<file path="src/rtl/falcon_pkg.sv">
// Shared constants and types for the small-polynomial sampling blocks.
package falcon_pkg;

    // Maximum coefficient bit width for f/g, indexed by LOGN.
    localparam int unsigned MAX_FG_BITS [11] = '{0, 8, 8, 8, 8, 8, 7, 7, 6, 6, 5};

    localparam int unsigned COEF_W = 8;

    typedef enum logic [1:0] {
        StIdle,
        StCollect,
        StDone
    } state_e;

endpackage

</file>
<file path="src/rtl/poly_small_collect_if.sv">
// Sample input, coefficient RAM write port and status of poly_small_collect.
interface poly_small_collect_if #(
    parameter int unsigned LOGN = 9
) ();
    import falcon_pkg::*;

    logic                     start;
    logic                     val_valid;
    logic signed [31:0]       val;
    logic                     busy;
    logic                     coef_we;
    logic [LOGN-1:0]          coef_addr;
    logic [COEF_W-1:0]        coef_data;
    logic                     done;
    logic [15:0]              rej_cnt;

    modport master (
        output start, val_valid, val,
        input  busy, coef_we, coef_addr, coef_data, done, rej_cnt
    );

    modport slave (
        input  start, val_valid, val,
        output busy, coef_we, coef_addr, coef_data, done, rej_cnt
    );

endinterface

</file>
<file path="src/rtl/poly_small_accept.sv">
// Combinational acceptance test: bound check on the full sample, odd-sum check on the last one.
module poly_small_accept #(
    parameter int LIM = 32
) (
    input  logic signed [31:0] val,
    input  logic               parity,
    input  logic               last,
    output logic               accept,
    output logic               reject
);

    logic in_range;

    always_comb begin
        in_range = (val >= -LIM) && (val < LIM);
        // The final coefficient must make the coefficient sum odd.
        accept   = in_range && (!last || (parity ^ val[0]));
        reject   = !accept;
    end

endmodule

</file>
<file path="src/rtl/poly_small_collect.sv">
// Collects N accepted Gaussian samples into the coefficient RAM, counting rejections.
module poly_small_collect
    import falcon_pkg::*;
#(
    parameter int unsigned LOGN = 9,
    parameter int          LIM  = 1 << (int'(MAX_FG_BITS[LOGN]) - 1)
) (
    input  logic               clk,
    input  logic               rst_n,
    poly_small_collect_if.slave bus
);

    state_e              state_q;
    logic [LOGN-1:0]     u_q;
    logic                parity_q;
    logic                busy_q;
    logic                we_q;
    logic [LOGN-1:0]     addr_q;
    logic [COEF_W-1:0]   data_q;
    logic                done_q;
    logic [15:0]         rej_q;

    logic last;
    logic accept;
    logic reject;

    assign last = (u_q == '1);

    poly_small_accept #(
        .LIM (LIM)
    ) u_accept (
        .val    (bus.val),
        .parity (parity_q),
        .last   (last),
        .accept (accept),
        .reject (reject)
    );

    always_ff @(posedge clk or negedge rst_n) begin
        if (!rst_n) begin
            state_q  <= StIdle;
            u_q      <= '0;
            parity_q <= 1'b0;
            busy_q   <= 1'b0;
            we_q     <= 1'b0;
            addr_q   <= '0;
            data_q   <= '0;
            done_q   <= 1'b0;
            rej_q    <= '0;
        end else begin
            we_q   <= 1'b0;
            done_q <= 1'b0;
            case (state_q)
                StIdle: begin
                    if (bus.start) begin
                        state_q  <= StCollect;
                        u_q      <= '0;
                        parity_q <= 1'b0;
                        rej_q    <= '0;
                        busy_q   <= 1'b1;
                    end
                end
                StCollect: begin
                    if (bus.val_valid) begin
                        if (accept) begin
                            we_q     <= 1'b1;
                            addr_q   <= u_q;
                            data_q   <= bus.val[COEF_W-1:0];
                            parity_q <= parity_q ^ bus.val[0];
                            u_q      <= u_q + LOGN'(1);
                            if (last) state_q <= StDone;
                        end else if (reject && rej_q != 16'hFFFF) begin
                            rej_q <= rej_q + 16'd1;
                        end
                    end
                end
                StDone: begin
                    // Final write is on the bus this cycle; done follows it by one.
                    state_q <= StIdle;
                    busy_q  <= 1'b0;
                    done_q  <= 1'b1;
                end
                default: state_q <= StIdle;
            endcase
        end
    end

    assign bus.busy      = busy_q;
    assign bus.coef_we   = we_q;
    assign bus.coef_addr = addr_q;
    assign bus.coef_data = data_q;
    assign bus.done      = done_q;
    assign bus.rej_cnt   = rej_q;

endmodule

</file>
<file path="src/flat_wrapper.sv">
// flat-port wrapper written by rule: the top's interface ports become plain ports
module poly_small_collect_flat import falcon_pkg::*;
#(
    parameter int unsigned LOGN = 9,
    parameter int          LIM  = 1 << (int'(MAX_FG_BITS[LOGN]) - 1)
)
  (clk, rst_n, bus_start, bus_val_valid, bus_val, bus_busy, bus_coef_we, bus_coef_addr, bus_coef_data, bus_done, bus_rej_cnt);
  poly_small_collect_if #(.LOGN(LOGN)) bus_i ();
  input  logic clk;
  input  logic rst_n;
  input wire logic [$bits(bus_i.start)-1:0] bus_start;
  input wire logic [$bits(bus_i.val_valid)-1:0] bus_val_valid;
  input wire logic [$bits(bus_i.val)-1:0] bus_val;
  output wire logic [$bits(bus_i.busy)-1:0] bus_busy;
  output wire logic [$bits(bus_i.coef_we)-1:0] bus_coef_we;
  output wire logic [$bits(bus_i.coef_addr)-1:0] bus_coef_addr;
  output wire logic [$bits(bus_i.coef_data)-1:0] bus_coef_data;
  output wire logic [$bits(bus_i.done)-1:0] bus_done;
  output wire logic [$bits(bus_i.rej_cnt)-1:0] bus_rej_cnt;
  assign bus_i.start = bus_start;
  assign bus_i.val_valid = bus_val_valid;
  assign bus_i.val = bus_val;
  assign bus_busy = bus_i.busy;
  assign bus_coef_we = bus_i.coef_we;
  assign bus_coef_addr = bus_i.coef_addr;
  assign bus_coef_data = bus_i.coef_data;
  assign bus_done = bus_i.done;
  assign bus_rej_cnt = bus_i.rej_cnt;
  poly_small_collect #(.LOGN(LOGN), .LIM(LIM)) u_core (.clk(clk), .rst_n(rst_n), .bus(bus_i));
endmodule
</file>
<file path="config.mk">
export PLATFORM = ihp-sg13g2
export DESIGN_NAME = poly_small_collect_flat
export DESIGN_NICKNAME = d
export VERILOG_FILES = /design/src/rtl/falcon_pkg.sv /design/src/rtl/poly_small_collect_if.sv /design/src/rtl/poly_small_accept.sv /design/src/rtl/poly_small_collect.sv /design/src/flat_wrapper.sv
export SDC_FILE = /design/constraint.sdc
export NUM_CORES = 1
export LEC_CHECK = 0
export ABC_CLOCK_PERIOD_IN_PS = 1970
export BUFFER_PORTS_ARGS = -buffer_cell sg13g2_buf_2
export CAP_MARGIN = 20
export CORE_MARGIN = 17
export CORE_UTILIZATION = 53
export CTS_CLUSTER_DIAMETER = 100
export DETAILED_ROUTE_END_ITERATION = 12
export PLACE_DENSITY_LB_ADDON = 0.3
export SYNTH_ARGS = -nofsm -noshare
export SYNTH_HDL_FRONTEND = slang
export SYNTH_HIERARCHICAL = 1
export SYNTH_SLANG_ARGS = --single-unit
</file>
<file path="constraint.sdc">
create_clock -name clk -period 1.97 [get_ports clk]
set_input_delay 0 -clock clk [delete_from_list [all_inputs] [get_ports clk]]
set_output_delay 0 -clock clk [all_outputs]
set_load 0.005 [all_outputs]
</file>
; ---- Word-level counts from Yosys, hierarchy flattened
; Index checks and enable logic that the tools add are counted.
[totals]
ramBits = 0
out_inout_bits = 36
romBits = 0
reg_bits = 48
latch_bits = 0
input_bits = 36
memories = 0
[op_classes]
shifts = 0
mul = 0
order_cmp = 2
div = 0
bitwise = 1
addsub = 2
n_mux = 24
n_eq_ne = 10
n_reduce_logical = 14
[op_table]
columns = operator, n
row1 = 16-bit two-way mux, 4
row2 = "32-bit by 6-bit greater-or-equal comparator with 1-bit output, second input constant", 1
row3 = "32-bit by 7-bit < comparator with 1-bit output, second input constant", 1
row4 = 16-bit case mux with 2 select lines, 1
row5 = 9-bit two-way mux, 3
row6 = 9-bit case mux with 2 select lines, 1
row7 = "16-bit by 1-bit adder with 16-bit output, second input constant", 1
row8 = "16-bit inequality test, second input constant", 1
row9 = "9-bit by 1-bit adder with 9-bit output, second input constant", 1
row10 = "9-bit equality test, second input constant", 1
row11 = 1-bit two-way mux, 8
row12 = 2-bit two-way mux, 4
row13 = "2-bit inequality test, second input constant", 4
row14 = 4-bit AND reduction, 2
row15 = 5-bit AND reduction, 1
row16 = "2-bit by 1-bit inequality test with 1-bit output, second input constant", 2
row17 = 1-bit case mux with 2 select lines, 2
row18 = 2-bit case mux with 2 select lines, 1
row19 = 2-bit nonzero test, 2
row20 = 1-bit logical AND, 3
row21 = 3-bit AND reduction, 1
row22 = "2-bit by 1-bit equality test with 1-bit output, second input constant", 1
row23 = "2-bit equality test, second input constant", 1
row24 = 1-bit zero test, 2
row25 = other kinds (4), 4

; ---- Longest topological paths before layout
; Gate-level depths: netlist of the first run.
[depth]
depth_word = 10
depth_mapped = 11
mapped_depth_nobuf = 10

; ---- Cells and area by module
; Netlist of the first run, hierarchy kept.
[modules_own_cells]
columns = module, cells_per_inst, seq_area_each_um2, n_inst, area_per_inst_um2
row1 = poly_small_collect, 220, 2351.5, 1, 4234.8
row2 = poly_small_accept, 22, 0.0, 1, 286.6

; ---- Worst setup path after synthesis of the first run
; Ideal clock, no wire load.
[synth_timing]
kind = register to register
startpoint = register u_core.u_q[0]
endpoint = register u_core.rej_q[11] (netlist: u_core/bus.rej_cnt[11])
stages_incl_launch_ff = 12
arrival_time_ns = 1.412
required_time_ns = 1.848
slack_ns = 0.436
setup_time_ns = 0.122
cell_sequence = dfrbpq_1 -> nand4_1 -> nor3_1 -> nand2_1 -> inv_1 -> a21oi_1 -> nor2b_1 -> nand3_1 -> a221oi_1 -> buf_4 -> o21ai_1 -> mux2_1
[synth_between]
elab_chain_len = 8
elab_cells_between_ends = 9
[synth_lines]
columns = item, line
row1 = "start, declared", poly_small_collect.sv:14  ; logic [LOGN-1:0] u_q;
row2 = "start signal, assigned", poly_small_collect.sv:70  ; u_q <= u_q + LOGN'(1);
row3 = 9-bit equality test (*), poly_small_collect.sv:27  ; assign last = (u_q == '1);
row4 = net u_core.last, poly_small_collect.sv:23  ; logic last;
row5 = 1-bit zero test (*), poly_small_accept.sv:17  ; accept = in_range && (!last || (parity ^ val[0]));
row6 = 1-bit logical OR (*), poly_small_accept.sv:17
row7 = 1-bit logical AND (*), poly_small_accept.sv:17
row8 = net u_core.accept, poly_small_collect.sv:24  ; logic accept;
row9 = 1-bit zero test, poly_small_accept.sv:18  ; reject = !accept;
row10 = 1-bit logical AND, poly_small_collect.sv:72  ; end else if (reject && rej_q != 16'hFFFF) begin
row11 = 2-bit by 1-bit inequality test with 1-bit output (no source line), --
row12 = 5-bit AND reduction (no source line) (*), --
row13 = "end signal, assigned", poly_small_collect.sv:73  ; rej_q <= rej_q + 16'd1;
row14 = "end, declared", poly_small_collect.sv:21  ; logic [15:0] rej_q;
; Mark *: on every way through the listed nets, which the timed path passes. The rest lies on a longest branch.
; A chain may end at the register's enable or synchronous reset.

; ---- Worst setup path in the final report of the first run
[layout_timing]
startpoint = register u_core.u_q[2]
endpoint = register u_core.rej_q[13] (netlist: u_core/bus.rej_cnt[13])
; The elaborated chain is that of the path after synthesis.

==> results of run 1 <==
critical path, cell delays in order, from the launching register on:
cell and delay (ns):
dfrbpq_1 0.24, nand4_1 0.14, nor3_1 0.17, nand2_1 0.14
inv_1 0.06, a21oi_1 0.11, nor2b_1 0.10, nand3_1 0.13
a221oi_1 0.16, buf_2 0.13, buf_8 0.09, nand2_1 0.05
a21o_1 0.12
sequential cells by signal (all words and copies together), names as in the netlist:
register / count
u_core/bus.busy: 1
u_core/bus.coef_data: 8
u_core/bus.coef_we: 1
u_core/bus.rej_cnt: 16
u_core/state_q: 2
u_core/bus.done: 1
u_core/parity_q: 1
u_core/bus.coef_addr: 9
u_core/u_q: 9
through the flow:
step                utilization  worst slack [ns]  total power [mW]  std cells
global placement         0.6460            0.2239             1.654        321
CTS                      0.6809           0.09974             2.037        339
finish                   0.6868            0.2107             2.032        344
global route             0.6868           0.01325             2.110        344
detailed placement       0.6460            0.1209             1.663        321
floorplan                     -            0.4365             1.551        242
cells by family after synthesis:
logic type,synth area share
buffers and inverters,0.04575
muxes,0.07625
xor gates and xnor gates,0.02889
AOI/OAI and AO/OA,0.1047
DFF,0.5201
and+or+nand+nor,0.2243
routing by layer:
layer	track usage	wire, um	vias to the layer above
Metal2	0.2069	4822	1010
Metal1	-	-	1115
Metal4	0.0005936	241	0
Metal3	0.1182	3763	61
Metal5	0	0	-
area by class of cell:
type	instances	area (um^2)
multi-input cells	176	1963
inverters	8	43.55
clock buffers	9	130.6
fillers	401	2497
repair buffers	103	985.2
flip-flops and latches	48	2351
cell usage after synthesis (all sizes together):
library cell | n | share of area
a21o | 14 | 0.039
a21oi | 13 | 0.026
a221oi | 2 | 0.0064
a22oi | 2 | 0.0048
and2 | 3 | 0.0060
and3 | 4 | 0.011
and4 | 5 | 0.016
buf | 10 | 0.036
dfrbpq | 48 | 0.52
inv | 8 | 0.0096
mux2 | 19 | 0.076
nand2 | 18 | 0.030
nand2b | 5 | 0.010
nand3 | 13 | 0.026
nand3b | 2 | 0.0056
nand4 | 11 | 0.026
nor2 | 17 | 0.027
nor2b | 5 | 0.011
nor3 | 8 | 0.016
nor4 | 10 | 0.034
o21ai | 14 | 0.028
or2 | 1 | 0.0020
or3 | 1 | 0.0028
xnor2 | 2 | 0.0064
xor2 | 7 | 0.022
worst paths after layout:
check                           startpoint                endpoint  cells past startpoint
max                          u_core/u_q[2]  u_core/bus.rej_cnt[13]                     12
min                              bus_start       u_core/state_q[0]                      3
max reg2reg                  u_core/u_q[2]  u_core/bus.rej_cnt[13]                     12
min reg2reg                u_core/bus.busy         u_core/bus.busy                      2
max in group asynchronous            rst_n           u_core/u_q[8]                      4
min in group asynchronous            rst_n   u_core/bus.rej_cnt[2]                      2
what timing repair did:
action | 4_1_cts | 5_1_grt
endpoints found under the hold margin | 9 | 0
hold buffers | 9 | 0
setup buffers | 0 | 5
endpoints found under the setup margin | 0 | 11
gates resized for setup | 0 | 1
power groups by stage:
stage	registers, mW	clock network, mW	logic (mW)
floorplan	1.45	0	0.101
global placement	1.46	0	0.198
detailed placement	1.46	0	0.203
CTS	1.44	0.379	0.217
global route	1.45	0.418	0.244
finish	1.44	0.370	0.221
==> run summary, run 1 <==
Status: completed
Final critical-path required period: 1.759 ns
Unique masters post-synth: 32
Pint: 1.677 mW
Final global-route overflow total: 0
Avg Cell Area, Syn: 18.68 um^2
Slew Limit Fails: 0
Clock transition at path regs: 0.05 ns
CP Class: reg2reg
Initial antenna violation count: 0
Crit-path max FO: 8
Worst EP required: 2.09 ns
Net Sw Frac: 0.1747
RD Place Congestion: 0.4820
R2R setup slack: 0.21 ns
Setup TNS Final: 0 ns
Row Count: 23
Worst hold path class: in2reg
Die H: 126.4 um
Post-DP HPWL: 6929 um
Most common cell after layout, fill and taps aside: buf_2
CP startpoint kind: register
Clk root buf: buf_4
Num CTS Buffers: 9
Clock power frac: 0.182
Leak pwr: 184.2 nW
Pwr Density: 371.2 nW/um^2
Sequential fraction of the synthesis area: 0.5201
#FFs+latches synth: 48
Mapped Area: 4521 um^2
Initial core utilization: 0.5673
Psw: 355.0 uW
CTS tree: built
Via density: 6.355
Final Skew: 0.004905 ns
Yosys Warn Count: 5
DP Area: 5149 um^2
VDD IR-drop max: 4461 uV
Total global-route track usage: 0.07875
Comb power frac: 0.109
DRC errors left: 0
Setup-failing EPs final: 0
WL/cell: 25.66 um
Core ar.: 7971 um^2
Final WL: 8828 um
Top Ports: 72
First-pass GRT wire length: 13940 um
Drt pass-1 iters: 4
Die width: 126.4 um
Share of post-route cells with drive strength above 1: 0.2645
Final instance area: 5474 um^2
CTS H-Tree Depth: 3
Worst hold-check slack: 0.02755 ns
Clock Latency Late Sink: 0.23 ns
Crit end category: register
DR iter-0 viols: 115
Number of clock sinks: 48
CTS Buffer Depth: 2
Pins over their fanout limit: 0
Commonest cells after routing, fill and taps aside: buf_2, dfrbpq_1, mux2_1, buf_1
Largest net degree at the start of global routing: 9
Die area: 15970 um^2
Via Count: 2186
Layout area overhead: 21.07%
# Taps: 0
Final Hold Viols: 0
Syn Inst Count: 242
Tcrit/Tclk final: 0.8930
CP arrival: 1.88 ns
Number of global-route vias before repair: 2188
Final #Nets: 382
Sequential share of power: 0.709
Port buffer count: 71
Antenna-violating nets left: 0
Relative slew slack: 0.8591
N_diodes: 0
Unrepaired setup endpoints after global routing: no
Syn nets: 278
Max-Cap Viols: 0
Max Clk Rate: 568.4 MHz
Worst-Margin Slew: 0.3533 ns
Power figures use the tool's default switching activity.
==> inputs of run 2 (changes only) <==
--- a/config.mk
+++ b/config.mk
@@ -5,11 +5,11 @@
 export SDC_FILE = /design/constraint.sdc
 export NUM_CORES = 1
 export LEC_CHECK = 0
-export ABC_CLOCK_PERIOD_IN_PS = 1970
+export ABC_CLOCK_PERIOD_IN_PS = 1450
 export BUFFER_PORTS_ARGS = -buffer_cell sg13g2_buf_2
 export CAP_MARGIN = 20
 export CORE_MARGIN = 17
-export CORE_UTILIZATION = 53
+export CORE_UTILIZATION = 48
 export CTS_CLUSTER_DIAMETER = 100
 export DETAILED_ROUTE_END_ITERATION = 12
 export PLACE_DENSITY_LB_ADDON = 0.3
==> constraint.sdc (replaced) <==
create_clock -name clk -period 1.45 [get_ports clk]
set_input_delay 0 -clock clk [delete_from_list [all_inputs] [get_ports clk]]
set_output_delay 0 -clock clk [all_outputs]
set_load 0.005 [all_outputs]
==> run 2 against run 1 <==
  * The run now ends with setup timing unresolved
  * Non-clock buffer count increased by 21
  * Count of clock-buffer cells in the layout increased by 6
  * Fmax increased by 16%
  * Highest routed layer unchanged
  * Core utilization decreased by 5.7 points
  * Worst hold slack improved by 0.055 ns
  * Worst setup slack got worse by 0.28 ns
  * Design area increased by 4.9%
  * Sequential power increased by 36%
==> run summary, run 2 (synthesis results as in run 1) <==
Metal3 wire length: 4253 um (+13%)
Final Hold Viols: 0 (unchanged)
CP startpoint kind: register
Net Sw Frac: 0.1773 (+0.002586)
VDD IR-drop max: 5462 uV (+22%)
Violated checks: setup timing
Metal4 wire len: 194 um (-20%)
PnR worst setup slack: -0.06889 ns (-0.2796 ns)
Tcrit/Tclk final: 1.048 (+0.1545)
Pint: 2.327 mW (+39%)
Psw: 501.7 uW (+41%)
Final critical-path required period: 1.519 ns (-0.2404 ns)
Most common cell after layout, fill and taps aside: buf_2
Unrepaired setup endpoints after global routing: yes
First-pass GRT wire length: 14130 um (+1.4%)
Setup TNS Final: -0.5497 ns (-0.5497 ns)
Worst-Margin Slew: 0.3003 ns (-0.05305 ns)
Total global-route track usage: 0.07326 (-0.005495)
DRC errors left: 0 (unchanged)
Sequential share of power: 0.692 (-0.017)
Relative slew slack: 0.8802 (+0.02116)
RD Place Congestion: 0.5344 (+11%)
Pre-CTS setup slack: -0.06214 ns (-0.1830 ns)
Clk root buf: buf_4
CTS H-Tree Depth: 3 (unchanged)
Die width: 131.1 um (+3.7%)
Die H: 131.1 um (+3.7%)
Number of global-route vias before repair: 2315 (+5.8%)
Initial antenna violation count: 0 (unchanged)
Post-DP HPWL: 6869 um (-0.86%)
Final #Nets: 403 (+5.5%)
Initial core utilization: 0.4959 (-0.07135)
Row Count: 25 (+8.7%)
Clock Latency Late Sink: 0.24 ns (about the same)
DP Area: 5345 um^2 (+3.8%)
Commonest cells after routing, fill and taps aside: buf_2, dfrbpq_1, buf_1, mux2_1, nor2_1
Via Count: 2260 (+3.4%)
Leak pwr: 244.3 nW (+33%)
CP arrival: 1.63 ns (-0.25 ns)
Top Ports: 72 (unchanged)
Via density: 6.092 (-4.1%)
Final WL: 9173 um (+3.9%)
Final Skew: 0.005262 ns (+0.0003563 ns)
Clock power frac: 0.199 (+0.017)
Layout area overhead: 27.05%
CP Class: reg2reg
Drt pass-1 iters: 4 (unchanged)
Max-Cap Viols: 0 (unchanged)
Max Clk Rate: 658.4 MHz (+16%)
Largest net degree at the start of global routing: 9 (unchanged)
Comb power frac: 0.109 (about the same)
Pwr Density: 492.5 nW/um^2 (+33%)
Clock transition at path regs: 0.05 ns (about the same)
WL/cell: 24.73 um (-3.7%)
Share of post-route cells with drive strength above 1: 0.2938 (+0.02927)
Number of clock sinks: 48 (unchanged)
Pwr Total: 2.829 mW (+39%)
Setup-failing EPs final: 14 (+14)
Crit end category: register
CTS tree: built
Antenna-violating nets left: 0 (unchanged)
Pins over their fanout limit: 0 (unchanged)
# Taps: 0 (unchanged)
Port buffer count: 71 (unchanged)
Slew Limit Fails: 0 (unchanged)
Wire length on Metal2: 4726 um (-2.0%)
N_diodes: 0 (unchanged)
Num CTS Buffers: 9 (unchanged)
Final instance area: 5744 um^2 (+4.9%)
Die area: 17180 um^2 (+7.6%)
Core ar.: 9117 um^2 (+14%)
Final global-route overflow total: 0 (unchanged)
Worst EP required: 1.56 ns (-0.53 ns)
Worst hold path class: in2reg
DR iter-0 viols: 181 (+57%)
Crit-path max FO: 7 (-1)
Status: complete, but fails checks
Max FFs per register: 16 (unchanged)
CTS Buffer Depth: 2 (unchanged)
-- run 2: changes by cell type in the layout (fill, tap and decap cells not counted), sizes merged --
cell	delta
buf	+27
-- run 2: worst paths after layout --
| kind | from | to | slack, ns | depth (start not counted) |
|---|---|---|---|---|
| worst max-delay path | u_core/u_q[6] | u_core/bus.rej_cnt[12] | -0.07 | 11 |
| worst min-delay path | bus_val_valid | u_core/state_q[0] | 0.08 | 4 |
| worst max register to register | u_core/u_q[6] | u_core/bus.rej_cnt[12] | -0.07 | 11 |
| worst min register to register | u_core/bus.busy | u_core/bus.busy | 0.30 | 2 |
| max in group asynchronous | rst_n | u_core/bus.coef_addr[0] | 0.58 | 4 |
| min in group asynchronous | rst_n | u_core/bus.rej_cnt[11] | 0.35 | 2 |
-- run 2: worst max-delay path, cell delays in order (launching register included) --
cell and delay, ns:
dfrbpq_1 0.19, nand3_1 0.14, nor3_2 0.14, nand2_2 0.07, inv_2 0.04, a21oi_2 0.06
nor2b_2 0.06, nand3_1 0.13, a221oi_1 0.21, buf_2 0.17, nor2b_1 0.12, o21ai_1 0.07
-- run 2: area by class of cell --
type,instances,area [um^2]
fillers,478,3373
flip-flops and latches,48,2361
multi-input cells,176,1989
repair buffers,124,1174
clock buffers,15,174.2
inverters,8,47.17
-- run 2: per-stage QoR --
step	hold WS (ns)	std cells	utilization
floorplan	0.09701	242	-
global placement	0.1887	340	0.5863
detailed placement	0.1894	340	0.5863
CTS	0.07288	367	0.6241
global route	0.08627	371	0.6301
finish	0.08262	371	0.6301
-- run 2: power groups by stage --
stage | clock network (mW) | logic (mW) | registers (mW)
finish | 0.564 | 0.307 | 1.96
global route | 0.635 | 0.341 | 1.96
CTS | 0.583 | 0.304 | 1.96
detailed placement | 0 | 0.284 | 1.98
global placement | 0 | 0.280 | 1.98
floorplan | 0 | 0.140 | 1.97
-- run 2: repair_timing --
| item | CTS | global route |
|---|---|---|
| hold buffers | 9 | 0 |
| hold endpoints to repair | 12 | 0 |
| setup endpoints to repair | 10 | 22 |
| pin swaps | 2 | 4 |
| setup buffers | 3 | 4 |
| gates resized for setup | 1 | 6 |
-- run 2: routing by layer --
layer / share of wire / global-route usage / up-vias
Metal1: - / - / 1172
Metal2: 0.52 / 0.1873 / 1049
Metal3: 0.46 / 0.1150 / 39
Metal4: 0.021 / 0 / 0
Metal5: 0 / 0 / -
==> inputs of run 3 (changes only) <==
--- a/config.mk
+++ b/config.mk
@@ -8,11 +8,10 @@
 export ABC_CLOCK_PERIOD_IN_PS = 1450
 export BUFFER_PORTS_ARGS = -buffer_cell sg13g2_buf_2
 export CAP_MARGIN = 20
-export CORE_MARGIN = 17
 export CORE_UTILIZATION = 48
 export CTS_CLUSTER_DIAMETER = 100
 export DETAILED_ROUTE_END_ITERATION = 12
-export PLACE_DENSITY_LB_ADDON = 0.3
+export PLACE_DENSITY_LB_ADDON = 0.08
 export SYNTH_ARGS = -nofsm -noshare
 export SYNTH_HDL_FRONTEND = slang
 export SYNTH_HIERARCHICAL = 1
==> run 3 against run 2 <==
  * The run now ends clean
  * Total power rose by 0.30%
  * Via count fell by 2.7%
  * Worst setup slack improved by 0.069 ns
  * Cell count fell by 0.54%
  * Highest routed layer unchanged
  * Core utilization fell by 0.24 points
  * Combinational power barely moved
  * Global-route usage fell by 0.069 points
  * Register-to-register slack improved by 0.07 ns
==> run summary, run 3 (synthesis results as in run 1) <==
Final WL: 8908 um (-2.9%)
DP Area: 5316 um^2 (-0.54%)
Slowest stage delay, CP: 0.19 ns (-0.02 ns)
WL/cell: 24.14 um (-2.4%)
DRC errors left: 0 (unchanged)
Number of global-route vias before repair: 2347 (+1.4%)
CTS Buffer Depth: 2 (unchanged)
Max Clk Rate: 689.9 MHz (+4.8%)
Worst-Margin Slew: 0.2264 ns (-0.07390 ns)
Die width: 132.1 um (+0.76%)
DR iter-0 viols: 155 (-14%)
Drt pass-1 iters: 4 (unchanged)
Pins over their fanout limit: 0 (unchanged)
Row Count: 25 (unchanged)
Crit path cell chain: nand4_1 -> nor3_2 -> nand2_2 -> inv_2 -> a21oi_2 -> nor2b_2 -> nand3_1 -> a221oi_1 -> buf_2 -> o21ai_1 -> mux2_1
CP arrival: 1.57 ns (-0.06 ns)
Total global-route track usage: 0.07257 (-0.0006912)
Layout area overhead: 26.57%
Metal4 wire len: 160 um (-18%)
N_diodes: 0 (unchanged)
Status: completed
Number of clock sinks: 48 (unchanged)
Worst hold-check slack: 0.09945 ns (+0.01683 ns)
Crit-path max FO: 7 (unchanged)
Tcrit/Tclk final: 0.9996 (-0.04786)
Crit end category: register
Final instance area: 5723 um^2 (-0.38%)
Final Skew: 0.008603 ns (+0.003341 ns)
CTS tree: built
Unrepaired setup endpoints after global routing: yes
Top Ports: 72 (unchanged)
CTS H-Tree Depth: 3 (unchanged)
Pre-CTS setup slack: -0.04264 ns (+0.01950 ns)
CP max-delay cell: dfrbpq_2
Slew Limit Fails: 0 (unchanged)
PnR worst setup slack: 0.0005131 ns (+0.06940 ns)
Antenna-violating nets left: 0 (unchanged)
Clock Latency Late Sink: 0.23 ns (about the same)
Largest net degree at the start of global routing: 9 (unchanged)
Leak pwr: 243.1 nW (-0.51%)
Die H: 132.1 um (+0.76%)
Share of post-route cells with drive strength above 1: 0.2954 (+0.001592)
Via Count: 2200 (-2.7%)
Die area: 17440 um^2 (+1.5%)
Worst EP required: 1.57 ns (about the same)
Setup TNS Final: 0 ns (+0.5497 ns)
Via density: 5.962 (-2.1%)
Clk root buf: buf_4
CP startpoint kind: register
Initial antenna violation count: 0 (unchanged)
First-pass GRT wire length: 14380 um (+1.7%)
Core ar.: 9117 um^2 (unchanged)
Initial core utilization: 0.4959 (unchanged)
Num CTS Buffers: 9 (unchanged)
Final Hold Viols: 0 (unchanged)
Post-DP HPWL: 6760 um (-1.6%)
Relative slew slack: 0.9097 (+0.02947)
Final global-route overflow total: 0 (unchanged)
Max FFs per register: 16 (unchanged)
CP Class: reg2reg
Pwr Density: 495.9 nW/um^2 (+0.69%)
Metal3 wire length: 4443 um (+4.5%)
Clock transition at path regs: 0.05 ns (about the same)
Max-Cap Viols: 0 (unchanged)
RD Place Congestion: 0.5086 (-4.8%)
Port buffer count: 71 (unchanged)
Wire length on Metal2: 4304 um (-8.9%)
Setup-failing EPs final: 0 (-14)
Commonest cells after routing, fill and taps aside: buf_2, dfrbpq_1, buf_1, mux2_1, nor2_1
Worst hold path class: in2reg
# Taps: 0 (unchanged)
Final #Nets: 400 (-0.74%)
Final critical-path required period: 1.449 ns (-0.06940 ns)
Most common cell after layout, fill and taps aside: buf_2
VDD IR-drop max: 5636 uV (+3.2%)
run 3: cell types whose count changed in the layout (fill, tap and decap cells not counted):
cell / previous run / this run
a21oi_1: 11 / 8
a21oi_2: 2 / 5
buf_1: 40 / 41
buf_2: 76 / 75
buf_4: 12 / 11
buf_8: 2 / 1
inv_1: 6 / 7
inv_2: 2 / 1
nor2b_1: 3 / 2
nor2b_2: 2 / 3
run 3: final timing paths:
| kind | slack, ns | cells after the start | endpoint | from |
|---|---|---|---|---|
| worst min-delay path | 0.1 | 4 | u_core/state_q[0] | bus_val_valid |
| worst max register to register | 0.0005 | 11 | u_core/bus.rej_cnt[11] | u_core/u_q[3] |
| worst min register to register | 0.29 | 2 | u_core/bus.busy | u_core/bus.busy |
| worst max-delay path | 0.0005 | 11 | u_core/bus.rej_cnt[11] | u_core/u_q[3] |
| max in group asynchronous | 0.61 | 4 | u_core/bus.rej_cnt[5] | rst_n |
| min in group asynchronous | 0.34 | 2 | u_core/bus.rej_cnt[0] | rst_n |
run 3: cell type report:
type / instances / area [um^2]
repair buffers: 121 / 1127
inverters: 8 / 45.36
multi-input cells: 176 / 2009
fillers: 487 / 3395
clock buffers: 16 / 181.4
flip-flops and latches: 48 / 2361
run 3: critical path, delay by kind of cell, from the launching register on:
kind            cells  cell delay [ns]
simple gates        5             0.49
compound gates      3             0.33
buf+inv             2             0.21
flops               1             0.19
mux                 1             0.12
run 3: timing repair:
action / 4_1_cts / 5_1_grt
gates resized for setup: 1 / 10
pin swaps: 3 / 8
gates cloned: 0 / 0
hold endpoints to repair: 11 / 0
setup endpoints to repair: 9 / 24
setup buffers: 4 / 2
hold buffers: 9 / 0
run 3: per-stage QoR:
stage               power (mW)    util  instances
global route             2.953  0.6277        369
detailed placement       2.266  0.5831        339
CTS                      2.852  0.6225        368
finish                   2.838  0.6277        369
global placement         2.264  0.5831        339
floorplan                2.109       -        242
run 3: power breakdown:
part | total, mW | internal, mW | switching, mW
clock | 0.574 | 0.282 | 0.291
combinational | 0.307 | 0.158 | 0.150
sequential | 1.96 | 1.90 | 0.0609
run 3: per-layer routing:
layer   vias to the layer above  GRT usage  share of wire
Metal1                     1163          -              -
Metal2                     1012     0.1719           0.48
Metal3                       25     0.1240           0.50
Metal4                        0          0          0.018
Metal5                        -          0              0
